The PDK used here is IHP SG13G2 with a modified .lib file: the timing, capacitance and power values were changed, while the .lef, .gds and wire RC files are unchanged. All results below are for the modified .lib, and differ from what the original PDK gives.

File: config.mk
export PLATFORM = ihp-sg13g2
export DESIGN_NAME = seq_approx_divider
export DESIGN_NICKNAME = d
export VERILOG_FILES = /design/src/rtl/seq_approx_divider_pkg.sv /design/src/rtl/seq_approx_divider_row.sv /design/src/rtl/seq_approx_divider.sv
export SDC_FILE = /design/constraint.sdc
export NUM_CORES = 1
export LEC_CHECK = 0
export BUFFER_PORTS_ARGS = -buffer_cell sg13g2_buf_2
export CAP_MARGIN = 20
export CORE_ASPECT_RATIO = 1.4
export CORE_MARGIN = 20
export CORE_UTILIZATION = 40
export DETAILED_ROUTE_END_ITERATION = 10
export GPL_TIMING_DRIVEN = 0
export HOLD_SLACK_MARGIN = 0.1
export LIB_FILES = /design/modified/sg13g2_stdcell_typ_1p20V_25C.lib
export PLACE_DENSITY = 0.72
export SLEW_MARGIN = 30
export SYNTH_ARGS = -nofsm -noshare
export SYNTH_HDL_FRONTEND = slang
export SYNTH_SLANG_ARGS = --single-unit
File: constraint.sdc
create_clock -name clk -period 2.6 [get_ports clk]
set_input_delay 0.26 -clock clk [delete_from_list [all_inputs] [get_ports clk]]
set_output_delay 0.26 -clock clk [all_outputs]
set_load 0.02 [all_outputs]
File: src/rtl/seq_approx_divider_pkg.sv
// Shared types and elaboration helpers for the sequential approximate divider.
// Holds the FSM state encoding, the step-counter width helper and parameter checks.
package seq_approx_divider_pkg;

  typedef enum logic [1:0] {
    IDLE,
    BUSY,
    DONE
  } state_t;

  function automatic int count_width(input int d_w, input int unroll);
    return $clog2(d_w / unroll + 1);
  endfunction

  function automatic bit params_legal(input int d_w, input int approx_cols, input int unroll);
    return (d_w >= 2) && (approx_cols >= 0) && (approx_cols <= d_w) &&
           ((unroll == 1) || (unroll == 2) || (unroll == 4)) && ((d_w % unroll) == 0);
  endfunction

endpackage

File: src/rtl/seq_approx_divider_row.sv
// One restoring-division step: ripple-borrow subtract of the divisor from the window,
// with the low APPROX_COLS columns optionally swapped for the approximate cell.
module div_row #(
  parameter int D_W         = 8,
  parameter int APPROX_COLS = 4
) (
  input  logic           extra,
  input  logic [D_W-1:0] window,
  input  logic [D_W-1:0] d,
  input  logic           approx_en,
  output logic           qb,
  output logic [D_W-1:0] r
);

  logic [D_W-1:0] diff;
  logic           borrow;

  // The approximate cell ignores the divisor bit and only toggles the borrow chain.
  always_comb begin
    diff   = '0;
    borrow = 1'b0;
    for (int j = 0; j < D_W; j++) begin
      if (approx_en && (j < APPROX_COLS)) begin
        diff[j] = window[j] & ~borrow;
        borrow  = ~borrow;
      end else begin
        diff[j] = window[j] ^ d[j] ^ borrow;
        borrow  = (~window[j] & d[j]) | (~(window[j] ^ d[j]) & borrow);
      end
    end
    qb = extra | ~borrow;
    r  = qb ? diff : window;
  end

endmodule

File: src/rtl/seq_approx_divider.sv
// Iterative restoring divider (2*D_W by D_W) resolving UNROLL quotient bits per cycle,
// with a valid/ready handshake on both the operand and result sides.
module seq_approx_divider
  import seq_approx_divider_pkg::*;
#(
  parameter int D_W         = 8,
  parameter int APPROX_COLS = 4,
  parameter int UNROLL      = 1
) (
  input  logic             clk,
  input  logic             rst_n,
  input  logic             in_valid,
  output logic             in_ready,
  input  logic [2*D_W-1:0] n,
  input  logic [D_W-1:0]   d,
  input  logic             approx_en,
  output logic             out_valid,
  input  logic             out_ready,
  output logic [D_W-1:0]   q,
  output logic [D_W-1:0]   r,
  output logic             div_zero,
  output logic             ovf
);

  localparam int STEPS = D_W / UNROLL;
  localparam int CW    = count_width(D_W, UNROLL);

  if (!params_legal(D_W, APPROX_COLS, UNROLL)) begin : g_bad_params
    $error("seq_approx_divider: illegal D_W/APPROX_COLS/UNROLL combination");
  end

  state_t         state;
  logic [CW-1:0]  count;
  logic [D_W:0]   a_reg;
  logic [D_W-1:0] nd_reg;
  logic [D_W-1:0] d_reg;
  logic           approx_reg;
  logic [D_W-1:0] q_work;
  logic           dz_pend;
  logic           ovf_pend;
  logic [UNROLL-1:0] qbits;
  logic [D_W-1:0] q_next;

  // Row k feeds row k+1 with its remainder plus the next dividend bit; row 0 is the MSB step.
  for (genvar k = 0; k < UNROLL; k++) begin : g_row
    logic [D_W:0]   a_in;
    logic [D_W:0]   a_nxt;
    logic           qb;
    logic [D_W-1:0] rem;

    if (k == 0) begin : g_first
      assign a_in = a_reg;
    end else begin : g_chain
      assign a_in = g_row[k-1].a_nxt;
    end

    div_row #(
      .D_W        (D_W),
      .APPROX_COLS(APPROX_COLS)
    ) u_row (
      .extra    (a_in[D_W]),
      .window   (a_in[D_W-1:0]),
      .d        (d_reg),
      .approx_en(approx_reg),
      .qb       (qb),
      .r        (rem)
    );

    assign a_nxt             = {rem, nd_reg[D_W-1-k]};
    assign qbits[UNROLL-1-k] = qb;
  end

  assign q_next = (q_work << UNROLL) | D_W'(qbits);

  always_ff @(posedge clk or negedge rst_n) begin
    if (!rst_n) begin
      state      <= IDLE;
      count      <= '0;
      a_reg      <= '0;
      nd_reg     <= '0;
      d_reg      <= '0;
      approx_reg <= 1'b0;
      q_work     <= '0;
      dz_pend    <= 1'b0;
      ovf_pend   <= 1'b0;
      in_ready   <= 1'b1;
      out_valid  <= 1'b0;
      q          <= '0;
      r          <= '0;
      div_zero   <= 1'b0;
      ovf        <= 1'b0;
    end else begin
      case (state)
        IDLE: begin
          if (in_valid) begin
            a_reg      <= n[2*D_W-1:D_W-1];
            nd_reg     <= {n[D_W-2:0], 1'b0};
            d_reg      <= d;
            approx_reg <= approx_en;
            dz_pend    <= (d == '0);
            ovf_pend   <= (n[2*D_W-1:D_W] >= d);
            q_work     <= '0;
            count      <= CW'(STEPS);
            in_ready   <= 1'b0;
            state      <= BUSY;
          end
        end
        BUSY: begin
          a_reg  <= g_row[UNROLL-1].a_nxt;
          nd_reg <= nd_reg << UNROLL;
          q_work <= q_next;
          count  <= count - CW'(1);
          if (count == CW'(1)) begin
            q         <= q_next;
            r         <= g_row[UNROLL-1].rem;
            div_zero  <= dz_pend;
            ovf       <= ovf_pend;
            out_valid <= 1'b1;
            state     <= DONE;
          end
        end
        DONE: begin
          if (out_ready) begin
            out_valid <= 1'b0;
            in_ready  <= 1'b1;
            state     <= IDLE;
          end
        end
        default: state <= IDLE;
      endcase
    end
  end

endmodule

File: ihp-sg13g2_excerpts/config.mk
# Some lines of ihp-sg13g2/config.mk
# A value set with ?= is a default, which the design's own settings replace.
export DONT_USE_CELLS += \
sg13g2_lgcp_1 \
sg13g2_sighold \
sg13g2_slgcp_1 \
sg13g2_dfrbp_2
export CORE_MARGIN ?= 17.5
export PLACE_DENSITY ?= 0.65
export MIN_ROUTING_LAYER    ?= Metal2
export MAX_ROUTING_LAYER    ?= Metal5
File: ihp-sg13g2_excerpts/tech.lef
# Some lines of ihp-sg13g2/lef/sg13g2_tech.lef
LAYER Metal2
  TYPE ROUTING ;
  DIRECTION VERTICAL ;
  PITCH 0.48 ;
  WIDTH 0.20 ;
END Metal2
LAYER Metal3
  TYPE ROUTING ;
  DIRECTION HORIZONTAL ;
  PITCH 0.42 ;
  WIDTH 0.20 ;
END Metal3
LAYER Metal4
  TYPE ROUTING ;
  DIRECTION VERTICAL ;
  PITCH 0.48 ;
  WIDTH 0.20 ;
END Metal4
LAYER Metal5
  TYPE ROUTING ;
  DIRECTION HORIZONTAL ;
  PITCH 0.42 ;
  WIDTH 0.20 ;
END Metal5
# Some lines of ihp-sg13g2/lef/sg13g2_stdcell.lef
SITE CoreSite
  CLASS CORE ;
  SIZE 0.48 BY 3.78 ;
END CoreSite
File: ihp-sg13g2_excerpts/setRC.tcl
# Some lines of ihp-sg13g2/setRC.tcl
# kohm/um and pF/um, for estimates until the routed wires are extracted.
set_layer_rc -layer Metal2 -resistance 2.53519E-03 -capacitance 1.69121E-04
set_layer_rc -layer Metal3 -resistance 1.54329E-03 -capacitance 1.82832E-04
set_layer_rc -layer Metal4 -resistance 6.31424E-04 -capacitance 1.66454E-04
set_layer_rc -layer Metal5 -resistance 6.84051E-04 -capacitance 8.57431E-05
set_wire_rc -signal -resistance 2.07259E-03 -capacitance 1.73072E-04
set_wire_rc -clock -resistance 2.48603E-03 -capacitance 1.44812E-04
File: ihp-sg13g2_excerpts/modified/cells.lib
/* modified .lib: these are not the original PDK's values */
/* Excerpt of the modified library that the flow read. It holds, for a selection of cell families,
   the type with the most instances after synthesis of the first run. It also covers part of the
   worst setup path after synthesis of the first run. Delay tables are given for some arcs of that
   path, cut to the rows and columns near its slews and loads. Where several tables fit an arc's
   edges, the slowest sets its delay; tables that set no delay on this path are left out. The other
   tables are samples, cut to their first index points. Everything else is left out. */
/* /design/modified/sg13g2_stdcell_typ_1p20V_25C.lib (modified) */
library (sg13g2_stdcell_typ_1p20V_25C) {
  delay_model : table_lookup;
  capacitive_load_unit (1,pf);
  leakage_power_unit : "1pW";
  time_unit : "1ns";
  voltage_unit : "1V";
  input_threshold_pct_fall : 50;
  input_threshold_pct_rise : 50;
  nom_voltage : 1.2;
  output_threshold_pct_fall : 50;
  output_threshold_pct_rise : 50;
  slew_lower_threshold_pct_fall : 20;
  slew_lower_threshold_pct_rise : 20;
  slew_upper_threshold_pct_fall : 80;
  slew_upper_threshold_pct_rise : 80;
  power_lut_template (POWER_7x7ds1) {
    variable_1 : input_transition_time;
    variable_2 : total_output_net_capacitance;
  }
  lu_table_template (TIMING_DELAY_7x7ds1) {
    variable_1 : input_net_transition;
    variable_2 : total_output_net_capacitance;
  }
  power_lut_template (passive_POWER_7x1ds1) {
    variable_1 : input_transition_time;
  }
  cell (sg13g2_a21o_2) {
    area : 14.5152;
    pin (X) {
      direction : "output";
      function : "((A1*A2)+B1)";
      timing () {
        related_pin : "A1";
        timing_sense : positive_unate;
        timing_type : combinational;
        when : "!B1";
        cell_fall (TIMING_DELAY_7x7ds1) {
          index_1 ("0.0186, 0.0966");
          index_2 ("0.001, 0.0468");
          values ( \
            "0.090611, 0.150077", \
            "0.114563, 0.174346" \
          );
        }
      }
    }
    pin (A1) {
      direction : "input";
      capacitance : 0.00350746;
    }
    pin (A2) {
      direction : "input";
      capacitance : 0.00349978;
    }
    pin (B1) {
      direction : "input";
      capacitance : 0.00332572;
    }
  }
  cell (sg13g2_a22oi_1) {
    area : 10.8486;
    cell_leakage_power : 83.319;
    pin (Y) {
      direction : "output";
      function : "!((A1*A2)+(B1*B2))";
      internal_power () {
        related_pin : "B2";
        rise_power (POWER_7x7ds1) {
          index_1 ("0.0186, 0.0966, 0.174");
          index_2 ("0.001, 0.0234");
          values ( \
            "0.00230992, 0.00252804", \
            "0.00207353, 0.00232619", \
            "0.00212031, 0.00230887" \
          );
        }
      }
    }
    pin (A1) {
      direction : "input";
      capacitance : 0.00375537;
    }
    pin (A2) {
      direction : "input";
      capacitance : 0.00374578;
    }
    pin (B1) {
      direction : "input";
      capacitance : 0.00367582;
    }
    pin (B2) {
      direction : "input";
      capacitance : 0.00364862;
    }
  }
  cell (sg13g2_and2_1) {
    area : 9.072;
    cell_leakage_power : 96.327;
    pin (X) {
      direction : "output";
      function : "(A*B)";
      timing () {
        related_pin : "A";
        timing_sense : positive_unate;
        timing_type : combinational;
        cell_rise (TIMING_DELAY_7x7ds1) {
          index_1 ("0.0186, 0.0966, 0.174");
          index_2 ("0.001, 0.0234, 0.039");
          values ( \
            "0.0861867, 0.175607, 0.232421", \
            "0.128033, 0.218719, 0.275434", \
            "0.155494, 0.247254, 0.304262" \
          );
        }
      }
    }
    pin (A) {
      direction : "input";
      capacitance : 0.00266969;
    }
    pin (B) {
      direction : "input";
      capacitance : 0.00266293;
    }
  }
  cell (sg13g2_buf_1) {
    area : 7.2576;
    cell_leakage_power : 71.7061;
    pin (X) {
      direction : "output";
      function : "A";
      timing () {
        related_pin : "A";
        timing_sense : positive_unate;
        timing_type : combinational;
        cell_rise (TIMING_DELAY_7x7ds1) {
          index_1 ("0.0186, 0.0966");
          index_2 ("0.001, 0.0234, 0.039");
          values ( \
            "0.057156, 0.132612, 0.182725", \
            "0.0954204, 0.171612, 0.221806" \
          );
        }
      }
    }
    pin (A) {
      direction : "input";
      capacitance : 0.00298767;
    }
  }
  cell (sg13g2_dfrbpq_1) {
    area : 48.9888;
    cell_leakage_power : 382.887;
    pin (Q) {
      direction : "output";
      function : "IQ";
      timing () {
        related_pin : "CLK";
        timing_sense : non_unate;
        timing_type : rising_edge;
        cell_rise (TIMING_DELAY_7x7ds1) {
          index_1 ("0.0186, 0.0966");
          index_2 ("0.001, 0.0234");
          values ( \
            "0.154749, 0.21934", \
            "0.191944, 0.257105" \
          );
        }
      }
    }
    pin (CLK) {
      direction : "input";
      capacitance : 0.00290816;
      internal_power () {
        rise_power (passive_POWER_7x1ds1) {
          index_1 ("0.0186, 0.0966");
          values ( \
            "0.0102735, 0.00991427" \
          );
        }
      }
    }
    pin (D) {
      direction : "input";
      capacitance : 0.0014906;
    }
    pin (RESET_B) {
      direction : "input";
      capacitance : 0.00534099;
    }
    ff (IQ,IQN) {
      clear : "RESET_B'";
      clocked_on : "CLK";
      next_state : "D";
    }
  }
  cell (sg13g2_inv_1) {
    area : 5.4432;
    cell_leakage_power : 35.9118;
    pin (Y) {
      direction : "output";
      function : "!(A)";
      timing () {
        related_pin : "A";
        timing_sense : negative_unate;
        timing_type : combinational;
        cell_rise (TIMING_DELAY_7x7ds1) {
          index_1 ("0.0186, 0.0966, 0.174");
          index_2 ("0.001, 0.0234");
          values ( \
            "0.020976, 0.0865948", \
            "0.0406301, 0.129927", \
            "0.0504485, 0.164251" \
          );
        }
      }
    }
    pin (A) {
      direction : "input";
      capacitance : 0.0031542;
    }
  }
  cell (sg13g2_mux2_1) {
    area : 18.144;
    cell_leakage_power : 268.51;
    pin (X) {
      direction : "output";
      function : "(!S*A0)+(S*A1)";
      timing () {
        related_pin : "A0";
        timing_sense : positive_unate;
        timing_type : combinational;
        cell_rise (TIMING_DELAY_7x7ds1) {
          index_1 ("0.0186, 0.0966, 0.174");
          index_2 ("0.001, 0.0234, 0.039");
          values ( \
            "0.101869, 0.192928, 0.250164", \
            "0.147661, 0.239148, 0.296509", \
            "0.178822, 0.271461, 0.329006" \
          );
        }
      }
    }
    pin (A0) {
      direction : "input";
      capacitance : 0.00344788;
    }
    pin (A1) {
      direction : "input";
      capacitance : 0.00357692;
    }
    pin (S) {
      direction : "input";
      capacitance : 0.00626238;
    }
  }
  cell (sg13g2_nand2_1) {
    area : 7.2576;
    cell_leakage_power : 78.8082;
    pin (Y) {
      direction : "output";
      function : "!(A*B)";
      timing () {
        related_pin : "A";
        timing_sense : negative_unate;
        timing_type : combinational;
        cell_rise (TIMING_DELAY_7x7ds1) {
          index_1 ("0.0186, 0.0966, 0.174");
          index_2 ("0.001, 0.0234, 0.039");
          values ( \
            "0.0174929, 0.0668824, 0.100174", \
            "0.0336533, 0.099725, 0.134204", \
            "0.0417181, 0.125747, 0.164344" \
          );
        }
      }
    }
    pin (A) {
      direction : "input";
      capacitance : 0.00300137;
    }
    pin (B) {
      direction : "input";
      capacitance : 0.00309724;
    }
  }
  cell (sg13g2_nor2_1) {
    area : 7.2576;
    cell_leakage_power : 87.8989;
    pin (Y) {
      direction : "output";
      function : "!(A+B)";
    }
    pin (A) {
      direction : "input";
      capacitance : 0.00282783;
    }
    pin (B) {
      direction : "input";
      capacitance : 0.00271473;
    }
  }
  cell (sg13g2_nor3_2) {
    area : 16.3296;
    pin (Y) {
      direction : "output";
      function : "!(A+B+C)";
      timing () {
        related_pin : "A";
        timing_sense : negative_unate;
        timing_type : combinational;
        cell_fall (TIMING_DELAY_7x7ds1) {
          index_1 ("0.0966, 0.174");
          index_2 ("0.001, 0.0468");
          values ( \
            "0.0583119, 0.13212", \
            "0.0765862, 0.169867" \
          );
        }
      }
    }
    pin (A) {
      direction : "input";
      capacitance : 0.00535651;
    }
    pin (B) {
      direction : "input";
      capacitance : 0.00534917;
    }
    pin (C) {
      direction : "input";
      capacitance : 0.00518182;
    }
  }
  cell (sg13g2_o21ai_1) {
    area : 9.072;
    cell_leakage_power : 149.435;
    pin (Y) {
      direction : "output";
      function : "!((A1+A2)*B1)";
      timing () {
        related_pin : "A2";
        timing_sense : negative_unate;
        timing_type : combinational;
        cell_rise (TIMING_DELAY_7x7ds1) {
          index_1 ("0.0186, 0.0966");
          index_2 ("0.001, 0.0234");
          values ( \
            "0.0497112, 0.183909", \
            "0.0747128, 0.214193" \
          );
        }
      }
      internal_power () {
        related_pin : "B1";
        rise_power (POWER_7x7ds1) {
          index_1 ("0.0186, 0.0966");
          index_2 ("0.001, 0.0234");
          values ( \
            "0.00127734, 0.0016647", \
            "0.00116167, 0.00148667" \
          );
        }
      }
    }
    pin (A1) {
      direction : "input";
      capacitance : 0.00320297;
    }
    pin (A2) {
      direction : "input";
      capacitance : 0.00317357;
    }
    pin (B1) {
      direction : "input";
      capacitance : 0.00304915;
    }
  }
  cell (sg13g2_or4_1) {
    area : 14.5152;
    cell_leakage_power : 106.734;
    pin (X) {
      direction : "output";
      function : "(A+B+C+D)";
      timing () {
        related_pin : "A";
        timing_sense : positive_unate;
        timing_type : combinational;
        cell_fall (TIMING_DELAY_7x7ds1) {
          index_1 ("0.0186, 0.0966");
          index_2 ("0.001, 0.0234, 0.039");
          values ( \
            "0.171419, 0.251429, 0.289207", \
            "0.195509, 0.2755, 0.313939" \
          );
        }
      }
    }
    pin (A) {
      direction : "input";
      capacitance : 0.00351948;
    }
    pin (B) {
      direction : "input";
      capacitance : 0.00339612;
    }
    pin (C) {
      direction : "input";
      capacitance : 0.00335157;
    }
    pin (D) {
      direction : "input";
      capacitance : 0.00323991;
    }
  }
  cell (sg13g2_xnor2_1) {
    area : 14.5152;
    cell_leakage_power : 153.866;
    pin (Y) {
      direction : "output";
      function : "!(A^B)";
      timing () {
        related_pin : "B";
        timing_sense : positive_unate;
        timing_type : combinational;
        when : "A";
        cell_rise (TIMING_DELAY_7x7ds1) {
          index_1 ("0.0186, 0.0966, 0.174");
          index_2 ("0.001, 0.0234, 0.039");
          values ( \
            "0.0646683, 0.128151, 0.168819", \
            "0.0953144, 0.160229, 0.201275", \
            "0.115595, 0.181359, 0.222601" \
          );
        }
      }
    }
    pin (A) {
      direction : "input";
      capacitance : 0.00590288;
    }
    pin (B) {
      direction : "input";
      capacitance : 0.00534273;
    }
  }
}
Results with the modified .lib:
## Yosys cells after proc, flatten, opt, wreduce, memory -nomap -nowiden

Cells that the tools add are included.

| storage, ports and cells | value |
|---|---|
| register bits | 61 |
| input port bits | 29 |
| output and inout bits | 20 |
| logic and storage cells | 122 |

| operators by class | value |
|---|---|
| add/sub/neg operators | 1 |
| order comparisons | 1 |
| eq/ne operators | 6 |
| mux-type cells | 27 |
| bitwise operators | 61 |
| reduce and logical (&&, ||, !) cells | 11 |

Operators with widths:

| kind | number |
|---|---|
| $not A1 Y1 | 19 |
| $and A1 B1 Y1 | 18 |
| $pmux W9 S2 | 1 |
| $mux W8 | 2 |
| $pmux W8 S2 | 1 |
| $xor A1 B1 Y1 | 15 |
| $pmux W7 S2 | 1 |
| $mux W1 | 12 |
| $mux W9 | 1 |
| $reduce_and A3 Y1 | 3 |
| $ge A8 B8 Y1 | 1 |
| $logic_not A8 Y1 | 1 |
| $or A1 B1 Y1 | 8 |
| $or A8 B1 Y8 | 1 |
| $pmux W4 S2 | 1 |
| $mux W7 | 1 |
| $mux W2 | 3 |
| $ne A2 B2 Y1 const B | 3 |
| $pmux W2 S3 | 1 |
| $reduce_and A2 Y1 | 3 |
| $reduce_bool A2 Y1 | 3 |
| $eq A4 B1 Y1 const B | 1 |
| $mux W4 | 1 |
| $pmux W1 S2 | 2 |
| other kinds (4) | 4 |

## Depth between registers and ports, before layout

Gate-level depths: netlist of the first run.

| logic depth | value |
|---|---|
| depth in word-level cells | 24 |
| depth in mapped cells | 8 |
| gate-level depth less buffers | 8 |

## Cells and area by module

From an unflattened synthesis of the first run, not the netlist that was laid out.

| unflattened totals | value |
|---|---|
| cells, all modules | 333 |
| area, all modules | 5772.6 µm² |

Modules (own cells, without submodules):

| module | times used | cells an instance | area an instance (µm²) | sequential area each (µm²) |
|---|---|---|---|---|
| seq_approx_divider | 1 | 246 | 4892.6 | 2939.3 |
| div_row | 1 | 87 | 880.0 | 0.0 |

## Worst setup path after synthesis of the first run

Ideal clock, no wire load.

| timing | value |
|---|---|
| path type | reg2reg |
| start point | register a_reg[3] |
| end point | register a_reg[3] |
| library setup time | 0.123 ns |
| data arrival time | 1.055 ns |
| data required time | 2.477 ns |
| setup slack | 1.421 ns |
| cell stages (with the launch flop) | 9 |
| buffers on the path | 0 |
| clock period less this slack | 1.179 ns |
| path through | dfrbpq_1 > nor2b_1 > or4_1 > o21ai_1 > nor3_2 > a21o_2 > nor3_2 > xnor2_1 > o21ai_1 |

| on the way | value |
|---|---|
| longest elaborated chain between the ends | 17 |
| elaborated cells on any way between the ends | 19 |
| those cells by class | 3 x mux; 16 x bitwise |

Ends and longest elaborated chain:

| element | line | RTL |
|---|---|---|
| from (decl) | seq_approx_divider.sv:34 | `logic [D_W:0] a_reg;` |
| from (signal assigned) | seq_approx_divider.sv:96 | `a_reg <= n[2*D_W-1:D_W-1];` |
| from (signal assigned) | seq_approx_divider.sv:109 | `a_reg <= g_row[UNROLL-1].a_nxt;` |
| $xor A1 B1 Y1 | seq_approx_divider_row.sv:28 | `borrow = (~window[j] & d[j]) \| (~(window[j] ^ d[j]) & borrow);` |
| $not A1 Y1 | seq_approx_divider_row.sv:28 |  |
| $and A1 B1 Y1 | seq_approx_divider_row.sv:28 |  |
| $or A1 B1 Y1 (*) | seq_approx_divider_row.sv:28 |  |
| $mux W1 (*) | seq_approx_divider_row.sv:23 | `if (approx_en && (j < APPROX_COLS)) begin` |
| $and A1 B1 Y1 (*) | seq_approx_divider_row.sv:28 |  |
| $or A1 B1 Y1 (*) | seq_approx_divider_row.sv:28 |  |
| $and A1 B1 Y1 (*) | seq_approx_divider_row.sv:28 |  |
| $or A1 B1 Y1 (*) | seq_approx_divider_row.sv:28 |  |
| $and A1 B1 Y1 (*) | seq_approx_divider_row.sv:28 |  |
| $or A1 B1 Y1 (*) | seq_approx_divider_row.sv:28 |  |
| $and A1 B1 Y1 (*) | seq_approx_divider_row.sv:28 |  |
| $or A1 B1 Y1 (*) | seq_approx_divider_row.sv:28 |  |
| $not A1 Y1 (*) | seq_approx_divider_row.sv:31 | `qb = extra \| ~borrow;` |
| $or A1 B1 Y1 (*) | seq_approx_divider_row.sv:31 |  |
| $mux W8 (*) | seq_approx_divider_row.sv:32 | `r = qb ? diff : window;` |
| $pmux W9 S2 (*) | seq_approx_divider.sv:93 | `case (state)` |

Mark *: on every way between the ends. The rest lies on a longest branch, timed or not.
A chain may end at the register's enable or synchronous reset.

## Worst setup path in the final report of the first run

| timing | value |
|---|---|
| start point | input port in_valid |
| end point | register dz_pend |

| on the way | value |
|---|---|
| longest elaborated chain between the ends | 1 |

Ends and longest elaborated chain:

| element | line | RTL |
|---|---|---|
| from (decl) | seq_approx_divider.sv:12 | `input logic in_valid,` |
| $reduce_and A2 Y1 (no line) | - |  |
| to (signal assigned) | seq_approx_divider.sv:100 | `dz_pend <= (d == '0);` |
| to (decl) | seq_approx_divider.sv:39 | `logic dz_pend;` |

No other way between the ends.

## The excerpt's cells in the synthesized netlist of the first run

Instances and area:

| cell type | number | total area (µm²) |
|---|---|---|
| dfrbpq_1 | 60 | 2939.3 |
| o21ai_1 | 51 | 462.7 |
| a22oi_1 | 31 | 336.3 |
| inv_1 | 26 | 141.5 |
| nand2_1 | 23 | 166.9 |
| nor2_1 | 17 | 123.4 |
| mux2_1 | 11 | 199.6 |
| buf_1 | 10 | 72.6 |
| xnor2_1 | 9 | 130.6 |
| nor3_2 | 4 | 65.3 |
| or4_1 | 3 | 43.5 |
| and2_1 | 2 | 18.1 |
| a21o_2 | 1 | 14.5 |
| types not in the excerpt (19) | 66 | 713.1 |
| all cells | 314 | 5427.5 |

## Worst setup path after synthesis of the first run, arc by arc

Ideal clock, no wire load.

| start of the path | value |
|---|---|
| path type | reg2reg |
| clock arrival at the launching flip-flop | 0.0000 ns |

Arc by arc:

| cell type | pins | edges | slew at the input (ns) | load capacitance (pF) | arc delay (ns) |
|---|---|---|---|---|---|
| dfrbpq_1 | CLK->Q | rise->rise | 0.0000 | 0.0226 | 0.2080 |
| nor2b_1 | A->Y | rise->fall | 0.0990 | 0.0069 | 0.0657 |
| or4_1 | A->X | fall->fall | 0.0449 | 0.0030 | 0.1867 |
| o21ai_1 | A2->Y | fall->rise | 0.0387 | 0.0106 | 0.1142 |
| nor3_2 | A->Y | rise->fall | 0.1211 | 0.0126 | 0.0842 |
| a21o_2 | A1->X | fall->fall | 0.0554 | 0.0307 | 0.1405 |
| nor3_2 | B->Y | fall->rise | 0.0558 | 0.0054 | 0.0990 |
| xnor2_1 | B->Y | rise->rise | 0.0770 | 0.0067 | 0.1040 |
| o21ai_1 | A2->Y | rise->fall | 0.0882 | 0.0015 | 0.0531 |

| end of the path | value |
|---|---|
| data arrival time | 1.0555 ns |
| data required time | 2.4765 ns |
| setup slack | 1.4211 ns |

Results with the modified .lib:
==> flow_metrics.py, run 1 <==
metrics = {
    "worst_setup_path": {
        "end_kind": "flip-flop",
        "cp-start-kind": "primary input",
        "arrival_ns": 2.22,
        "reg2reg_depth": 8,
        "critical_path_required_ns": 2.90,
        "critPathMaxFanout": 8,
        "critical_path_class": "in2reg",
    },
    "global_route": {
        "grt_usage_pct": 6.886,
        "grt-ovfl-total": 0,
        "grt_max_degree": 17,
        "first_global_vias": 2814,
        "grt_first_pass_wirelength_um": 18600,
        "antenna_found_initial": 0,
    },
    "floorplanning": {
        "die_area_mm2": 0.02462,
        "start_util_pct": 41.90,
        "fp.coreArea_mm2": 0.01295,
        "die_height_um": 177.8,
        "fp-row-count": 35,
        "die_x_um": 138.5,
        "nWellTaps": 0,
        "pin_count": 49,
    },
    "route": {
        "vias": 2802,
        "drt_pre_antenna_iters": 4,
        "drc": 0,
        "first_iter_violations": 114,
        "ant_nets": 0,
        "wl_per_cell_um": 27.78,
        "routed_wirelength_um": 12030,
        "via_per_inst": 6.471,
    },
    "timing": {
        "finClkSkew_ns": 0.005057,
        "rsz0062_at_grt": "no",
        "setup_viol": 0,
        "slew-limit-headroom_pct": 81.51,
        "fmax_ghz": 0.5217,
        "whs_ns": 0.2683,
        "drv_slew": 0,
        "drv_fanout": 1,
        "period_share_pct": 73.72,
        "layout_min_cycle_time_ns": 1.917,
        "fin_setup_tns_ns": 0,
        "hold_viol": 0,
        "worstMarginPinSlew_ns": 0.4635,
    },
    "pwr": {
        "power_density_mw_per_mm2": 592.0,
        "irDropWorstVdd_uv": 8019,
        "cellLeakagePower_uw": 0.4415,
    },
    "clock_tree": {
        "cts_buffer_depth": 2,
        "cts_buffers": 17,
        "htree_levels": 4,
        "cts_sinks": 60,
        "root_buffer": "buf_4",
        "clk_pin_slew_worst_paths_ns": 0.04,
        "clock_latency_ns": 0.43,
        "cts_setup_buffers": 0,
        "ctsResizeCount": 0,
        "cts_tree": "done",
    },
    "cells_and_area": {
        "layout-drive-gt1-share_pct": 18.01,
        "final_nets": 460,
        "diodes": 0,
        "fin_cells": 433,
        "largest_reg_flops": 9,
        "area_growth_pct": 27.14,
    },
    "synth": {
        "yosysWarnings": 1,
        "synthTopCellsByArea": "dfrbpq_1, o21ai_1, a22oi_1",
        "synth_top_area_share_pct": 54.16,
        "synth_cells": 314,
        "synth_fp_nets": 343,
        "syn_area_mm2": 0.005429,
        "synth_top_area_cell": "dfrbpq_1",
        "synth-seq-cells": 60,
        "synth_cell_types": 32,
        "ys_seq_area_share_pct": 54.16,
        "synth_area_per_cell_um2": 17.29,
    },
    "run_status": {
        "run_status": "complete, but fails checks",
        "violations": "max-fanout violations",
    },
    "min_path": {
        "worstHoldPathType": "reg2reg",
        "worstHoldPathCells": 2,
    },
    "placement": {
        "place_congestion": 0.5158,
        "dp.cells": 384,
        "dpl.hpwl_um": 9348,
        "io_buffers": 48,
    },
    "job": {
        "max_cap_violations": 0,
    },
}
-- worst max-delay path, stage by stage --
cell and delay, ns:
dlygate4sd3_1 0.41, buf_2 0.12, inv_1 0.14, nor3_2 0.24, buf_1 0.19, buf_1 0.26
nand3_1 0.10, dlygate4sd3_1 0.47, o21ai_1 0.04
-- metrics by stage --
stage	total power, uW	util [%]	setup slack (ns)	cell area [um2]
after floorplan	2760	-	1.421	5429
after global placement	3131	45.27	1.114	5864
after detailed placement	3222	46.50	0.7446	6024
after CTS	4091	53.28	0.7269	6902
after global routing	4304	53.28	0.6095	6902
final	4086	53.28	0.6834	6902
-- metal layers --
layer | part of all wire, % | GRT usage (%) | up-vias | wire [um]
Metal5 | 0.10 | 0 | - | 12
Metal4 | 5.6 | 0.5944 | 2 | 673
Metal3 | 39 | 9.501 | 99 | 4687
Metal2 | 55 | 18.81 | 1294 | 6656
Metal1 | - | - | 1407 | -
-- final cells by class --
type                       count  area (um2)
multi-input combinational    216        2252
sequential                    60        2939
buffer                        12       96.16
timing repair buffer          98        1052
fill                         723        6053
clock buffer                  21       420.9
inverter                      26       141.5
-- Yosys cell counts --
master	count
and3_1	1
or4_1	3
nor4_1	5
nor2b_1	7
nor2_2	1
nor4_2	1
xor2_1	2
o21ai_1	51
and2_1	2
or3_2	1
nor2_1	17
a21o_2	1
buf_4	1
nand2_1	23
nand3b_1	3
nor3_2	4
nor2b_2	2
buf_1	10
nor3_1	2
or2_1	1
a21o_1	4
buf_2	1
xnor2_1	9
mux2_1	11
inv_1	26
a221oi_1	5
nand2b_2	1
a21oi_1	13
nand3_1	4
dfrbpq_1	60
nand2b_1	11
a22oi_1	31
-- final timing paths --
check	startpoint	endpoint	slack [ns]
max in group asynchronous	rst_n	approx_reg$_DFFE_PN0P_	1.74
min in group asynchronous	rst_n	ovf$_DFFE_PN0P_	0.47
max reg2reg	count[0]$_DFFE_PN0P_	div_zero$_DFFE_PN0P_	0.75
max	in_valid	dz_pend$_DFFE_PN0P_	0.68
min reg2reg	r[5]$_DFFE_PN0P_	r[5]$_DFFE_PN0P_	0.27
min	r[5]$_DFFE_PN0P_	r[5]$_DFFE_PN0P_	0.27
-- cells in the final DEF, fill, tap and decap left out, types with 5 or more instances in the layout --
| master | netlist | layout |
|---|---|---|
| dlygate4sd3_1 | 0 | 28 |
| inv_1 | 26 | 26 |
| nand2_1 | 23 | 23 |
| a21oi_1 | 13 | 13 |
| nand2b_1 | 11 | 11 |
| mux2_1 | 11 | 11 |
| buf_2 | 1 | 49 |
| xnor2_1 | 9 | 9 |
| buf_8 | 0 | 16 |
| dfrbpq_1 | 60 | 60 |
| nor2_1 | 17 | 17 |
| a221oi_1 | 5 | 5 |
| a22oi_1 | 31 | 31 |
| buf_1 | 10 | 36 |
| nor4_1 | 5 | 5 |
| nor2b_1 | 7 | 7 |
| o21ai_1 | 51 | 51 |
-- where the power goes --
part / switching (uW) / internal, uW
clock network: 292 / 547
registers: 215 / 1680
logic: 818 / 536
total: 1320 / 2760
-- logic make-up (layout without fill, tap and decap cells) --
group	count (synthesis)	count (layout)	share of synthesized area [%]
buf+inv	38	157	4.379
simple gates	89	89	15.41
flops	60	60	54.16
xor+xnor	11	11	2.942
mux	11	11	3.677
compound gates	105	105	19.43
-- what timing repair did --
item,4_1_cts,5_1_grt
endpoints found under the hold margin,29,0
hold buffers,28,0
endpoints found under the setup margin,0,0
Power figures use the tool's default switching activity.
==> run 2, diff against run 1 <==
--- a/config.mk
+++ b/config.mk
@@ -14,7 +14,7 @@
 export GPL_TIMING_DRIVEN = 0
 export HOLD_SLACK_MARGIN = 0.1
 export LIB_FILES = /design/modified/sg13g2_stdcell_typ_1p20V_25C.lib
-export PLACE_DENSITY = 0.72
+export PLACE_DENSITY = 0.74
 export SLEW_MARGIN = 30
 export SYNTH_ARGS = -nofsm -noshare
 export SYNTH_HDL_FRONTEND = slang
==> constraint.sdc (replaced) <==
create_clock -name clk -period 1.63 [get_ports clk]
set_input_delay 0.163 -clock clk [delete_from_list [all_inputs] [get_ports clk]]
set_output_delay 0.163 -clock clk [all_outputs]
set_load 0.02 [all_outputs]
Results with the modified .lib:
==> run 2 against run 1 <==
Effect of this change: the flow still finishes with violations (max-fanout violations); power rose by 61%; sequential share of layout area shrank 0.22 points; utilization grew 0.28 points; die area is the same; critical path depth fell by 1; setup slack got worse by 0.55 ns; clock-buffer cell count unchanged; highest routed layer is now Metal4; hold slack improved by 0.0010 ns; via count grew 2.6%; cell area grew 0.53%; clock power up 60%; clock skew fell by 0.0020 ns.
==> flow_metrics.py, run 2 (synthesized netlist as in run 1, its figures left out) <==
metrics = {
    "worst_setup_path": {
        "critical_path_required_ns": 1.93,
        "critical_path_class": "reg2reg",
        "end_kind": "flip-flop",
        "cp-start-kind": "flip-flop",
        "cp_common_cell": "buf_2",
        "path_delay_family": "buffers and inverters",
        "reg2reg_depth": 8,
        "reg2reg_to": "div_zero$_DFFE_PN0P_",
        "regToRegStartpoint": "state[0]$_DFFE_PN0P_",
        "reg2reg_slack_ns": 0.13,
        "max_stage_delay_ns": 0.23,
        "critPathSlowestCell": "dfrbpq_1",
        "crit_buf_inv": 5,
        "arrival_ns": 1.80,
        "path_cells": "inv_1, nor2_2, nand2_1, buf_4, buf_2, buf_2, buf_1, o21ai_1",
        "critPathMaxFanout": 8,
    },
    "route": {
        "drt_pre_antenna_iters": 4,
        "wl_metal2_um": 6931,
        "routed_wirelength_um": 12520,
        "first_iter_violations": 95,
        "ant_nets": 0,
        "vias": 2876,
        "wl_metal3_um": 4818,
        "drc": 0,
        "wl_per_cell_um": 28.85,
        "via_per_inst": 6.627,
        "metal4WireLength_um": 770,
    },
    "cells_and_area": {
        "largest_reg_flops": 9,
        "final_nets": 461,
        "register_area_mm2": 0.002939,
        "layout-drive-gt1-share_pct": 18.89,
        "fin_cells": 434,
        "final_common_cell": "dfrbpq_1",
        "n_fill_cell": 702,
        "diodes": 0,
        "area_growth_pct": 27.81,
        "multi_input_area_mm2": 0.002270,
        "final_cell_mix": "dfrbpq_1, o21ai_1, buf_2",
    },
    "floorplanning": {
        "die_area_mm2": 0.02462,
        "fp-row-count": 35,
        "die_height_um": 177.8,
        "pin_count": 49,
        "fp.coreArea_mm2": 0.01295,
        "nWellTaps": 0,
        "die_x_um": 138.5,
        "start_util_pct": 41.90,
    },
    "timing": {
        "fmax_ghz": 0.6669,
        "period_share_pct": 92.00,
        "fin_setup_tns_ns": 0,
        "drv_fanout": 1,
        "finClkSkew_ns": 0.003066,
        "rsz0062_at_grt": "no",
        "setup_viol": 0,
        "worstMarginPinSlew_ns": 0.3148,
        "slew-limit-headroom_pct": 87.44,
        "drv_slew": 0,
        "hold_viol": 0,
        "layout_min_cycle_time_ns": 1.500,
    },
    "min_path": {
        "hp-start": "q[0]$_DFFE_PN0P_",
        "hold_end": "q[0]$_DFFE_PN0P_",
        "worstHoldPathCells": 2,
        "worstHoldPathType": "reg2reg",
    },
    "clock_tree": {
        "cts_sinks": 60,
        "cts_buffer_depth": 2,
        "root_buffer": "buf_4",
        "cts_tree": "done",
        "htree_levels": 4,
        "clock_latency_ns": 0.43,
        "clk_pin_slew_worst_paths_ns": 0.04,
        "cts_buffers": 17,
    },
    "global_route": {
        "grt_first_pass_wirelength_um": 19430,
        "grt_usage_pct": 7.229,
        "grt_max_degree": 17,
        "grt-ovfl-total": 0,
        "first_global_vias": 2863,
        "antenna_found_initial": 0,
    },
    "placement": {
        "io_buffers": 48,
        "place_congestion": 0.5252,
        "dp.cells": 383,
        "dpl.hpwl_um": 9474,
    },
    "pwr": {
        "irDropWorstVdd_uv": 6668,
        "power_density_mw_per_mm2": 947.5,
        "cellLeakagePower_uw": 0.4425,
    },
    "job": {
        "max_cap_violations": 0,
    },
    "run_status": {
        "run_status": "complete, but fails checks",
        "violations": "max-fanout violations",
    },
}
[run 2: cell types whose count changed in the layout (fill, tap and decap cells not counted), sizes merged]
cell and delta:
dlygate4sd3 +1
[run 2: area by class of cell]
cell class	count	area share [%]
Inverter	26	2.040
Timing Repair Buffer	99	15.43
Sequential cell	60	42.36
Buffer	12	1.386
Multi-Input combinational cell	216	32.71
Clock buffer	21	6.067
[run 2: layer usage]
metal	share of wire, %	vias to the layer above	global-route usage [%]
Metal1	-	1404	-
Metal2	55	1370	19.92
Metal3	38	102	9.912
Metal4	6.2	0	0.5369
Metal5	0	-	0
[run 2: timing repair]
item                                    4_1_cts  5_1_grt
resized for setup                             2        2
setup buffers                                 1        0
hold buffers                                 28        1
pin swaps                                     1        0
endpoints found under the setup margin        8        8
endpoints found under the hold margin        30        2
[run 2: worst max path at each step]
stage | from | to | slack [ns] | depth (start not counted)
finish | state[0]$_DFFE_PN0P_ | div_zero$_DFFE_PN0P_ | 0.13 | 8
global route | state[0]$_DFFE_PN0P_ | div_zero$_DFFE_PN0P_ | 0.04 | 8
CTS | state[0]$_DFFE_PN0P_ | div_zero$_DFFE_PN0P_ | 0.06 | 8
detailed placement | count[0]$_DFFE_PN0P_ | div_zero$_DFFE_PN0P_ | -0.21 | 8
global placement | count[0]$_DFFE_PN0P_ | r[3]$_DFFE_PN0P_ | 0.22 | 6
floorplan | a_reg[3]$_DFFE_PN0P_ | a_reg[3]$_DFFE_PN0P_ | 0.45 | 8
[run 2: metrics by stage]
step	hold slack (ns)	power, uW	setup WS (ns)	utilization (%)	instance area, um2
6_report	0.2693	6574	0.1304	53.56	6938
3_3_place_gp	0.2584	4993	0.2165	45.27	5864
5_1_grt	0.2913	6928	0.03713	53.56	6938
2_1_floorplan	0.2454	4402	0.4511	-	5429
3_5_place_dp	0.2604	5157	-0.2069	46.44	6017
4_1_cts	0.1024	6567	0.05546	53.39	6916
[run 2: power breakdown]
group	switching (uW)	total, uW	internal, uW
logic	1330	2190	867
registers	359	3040	2680
clock network	470	1340	873
total	2150	6570	4420
[run 2: tightest hold or removal path: stages, from the launching register on]
cell and delay (ns):
dfrbpq_1 0.18, nand2_1 0.03, o21ai_1 0.03
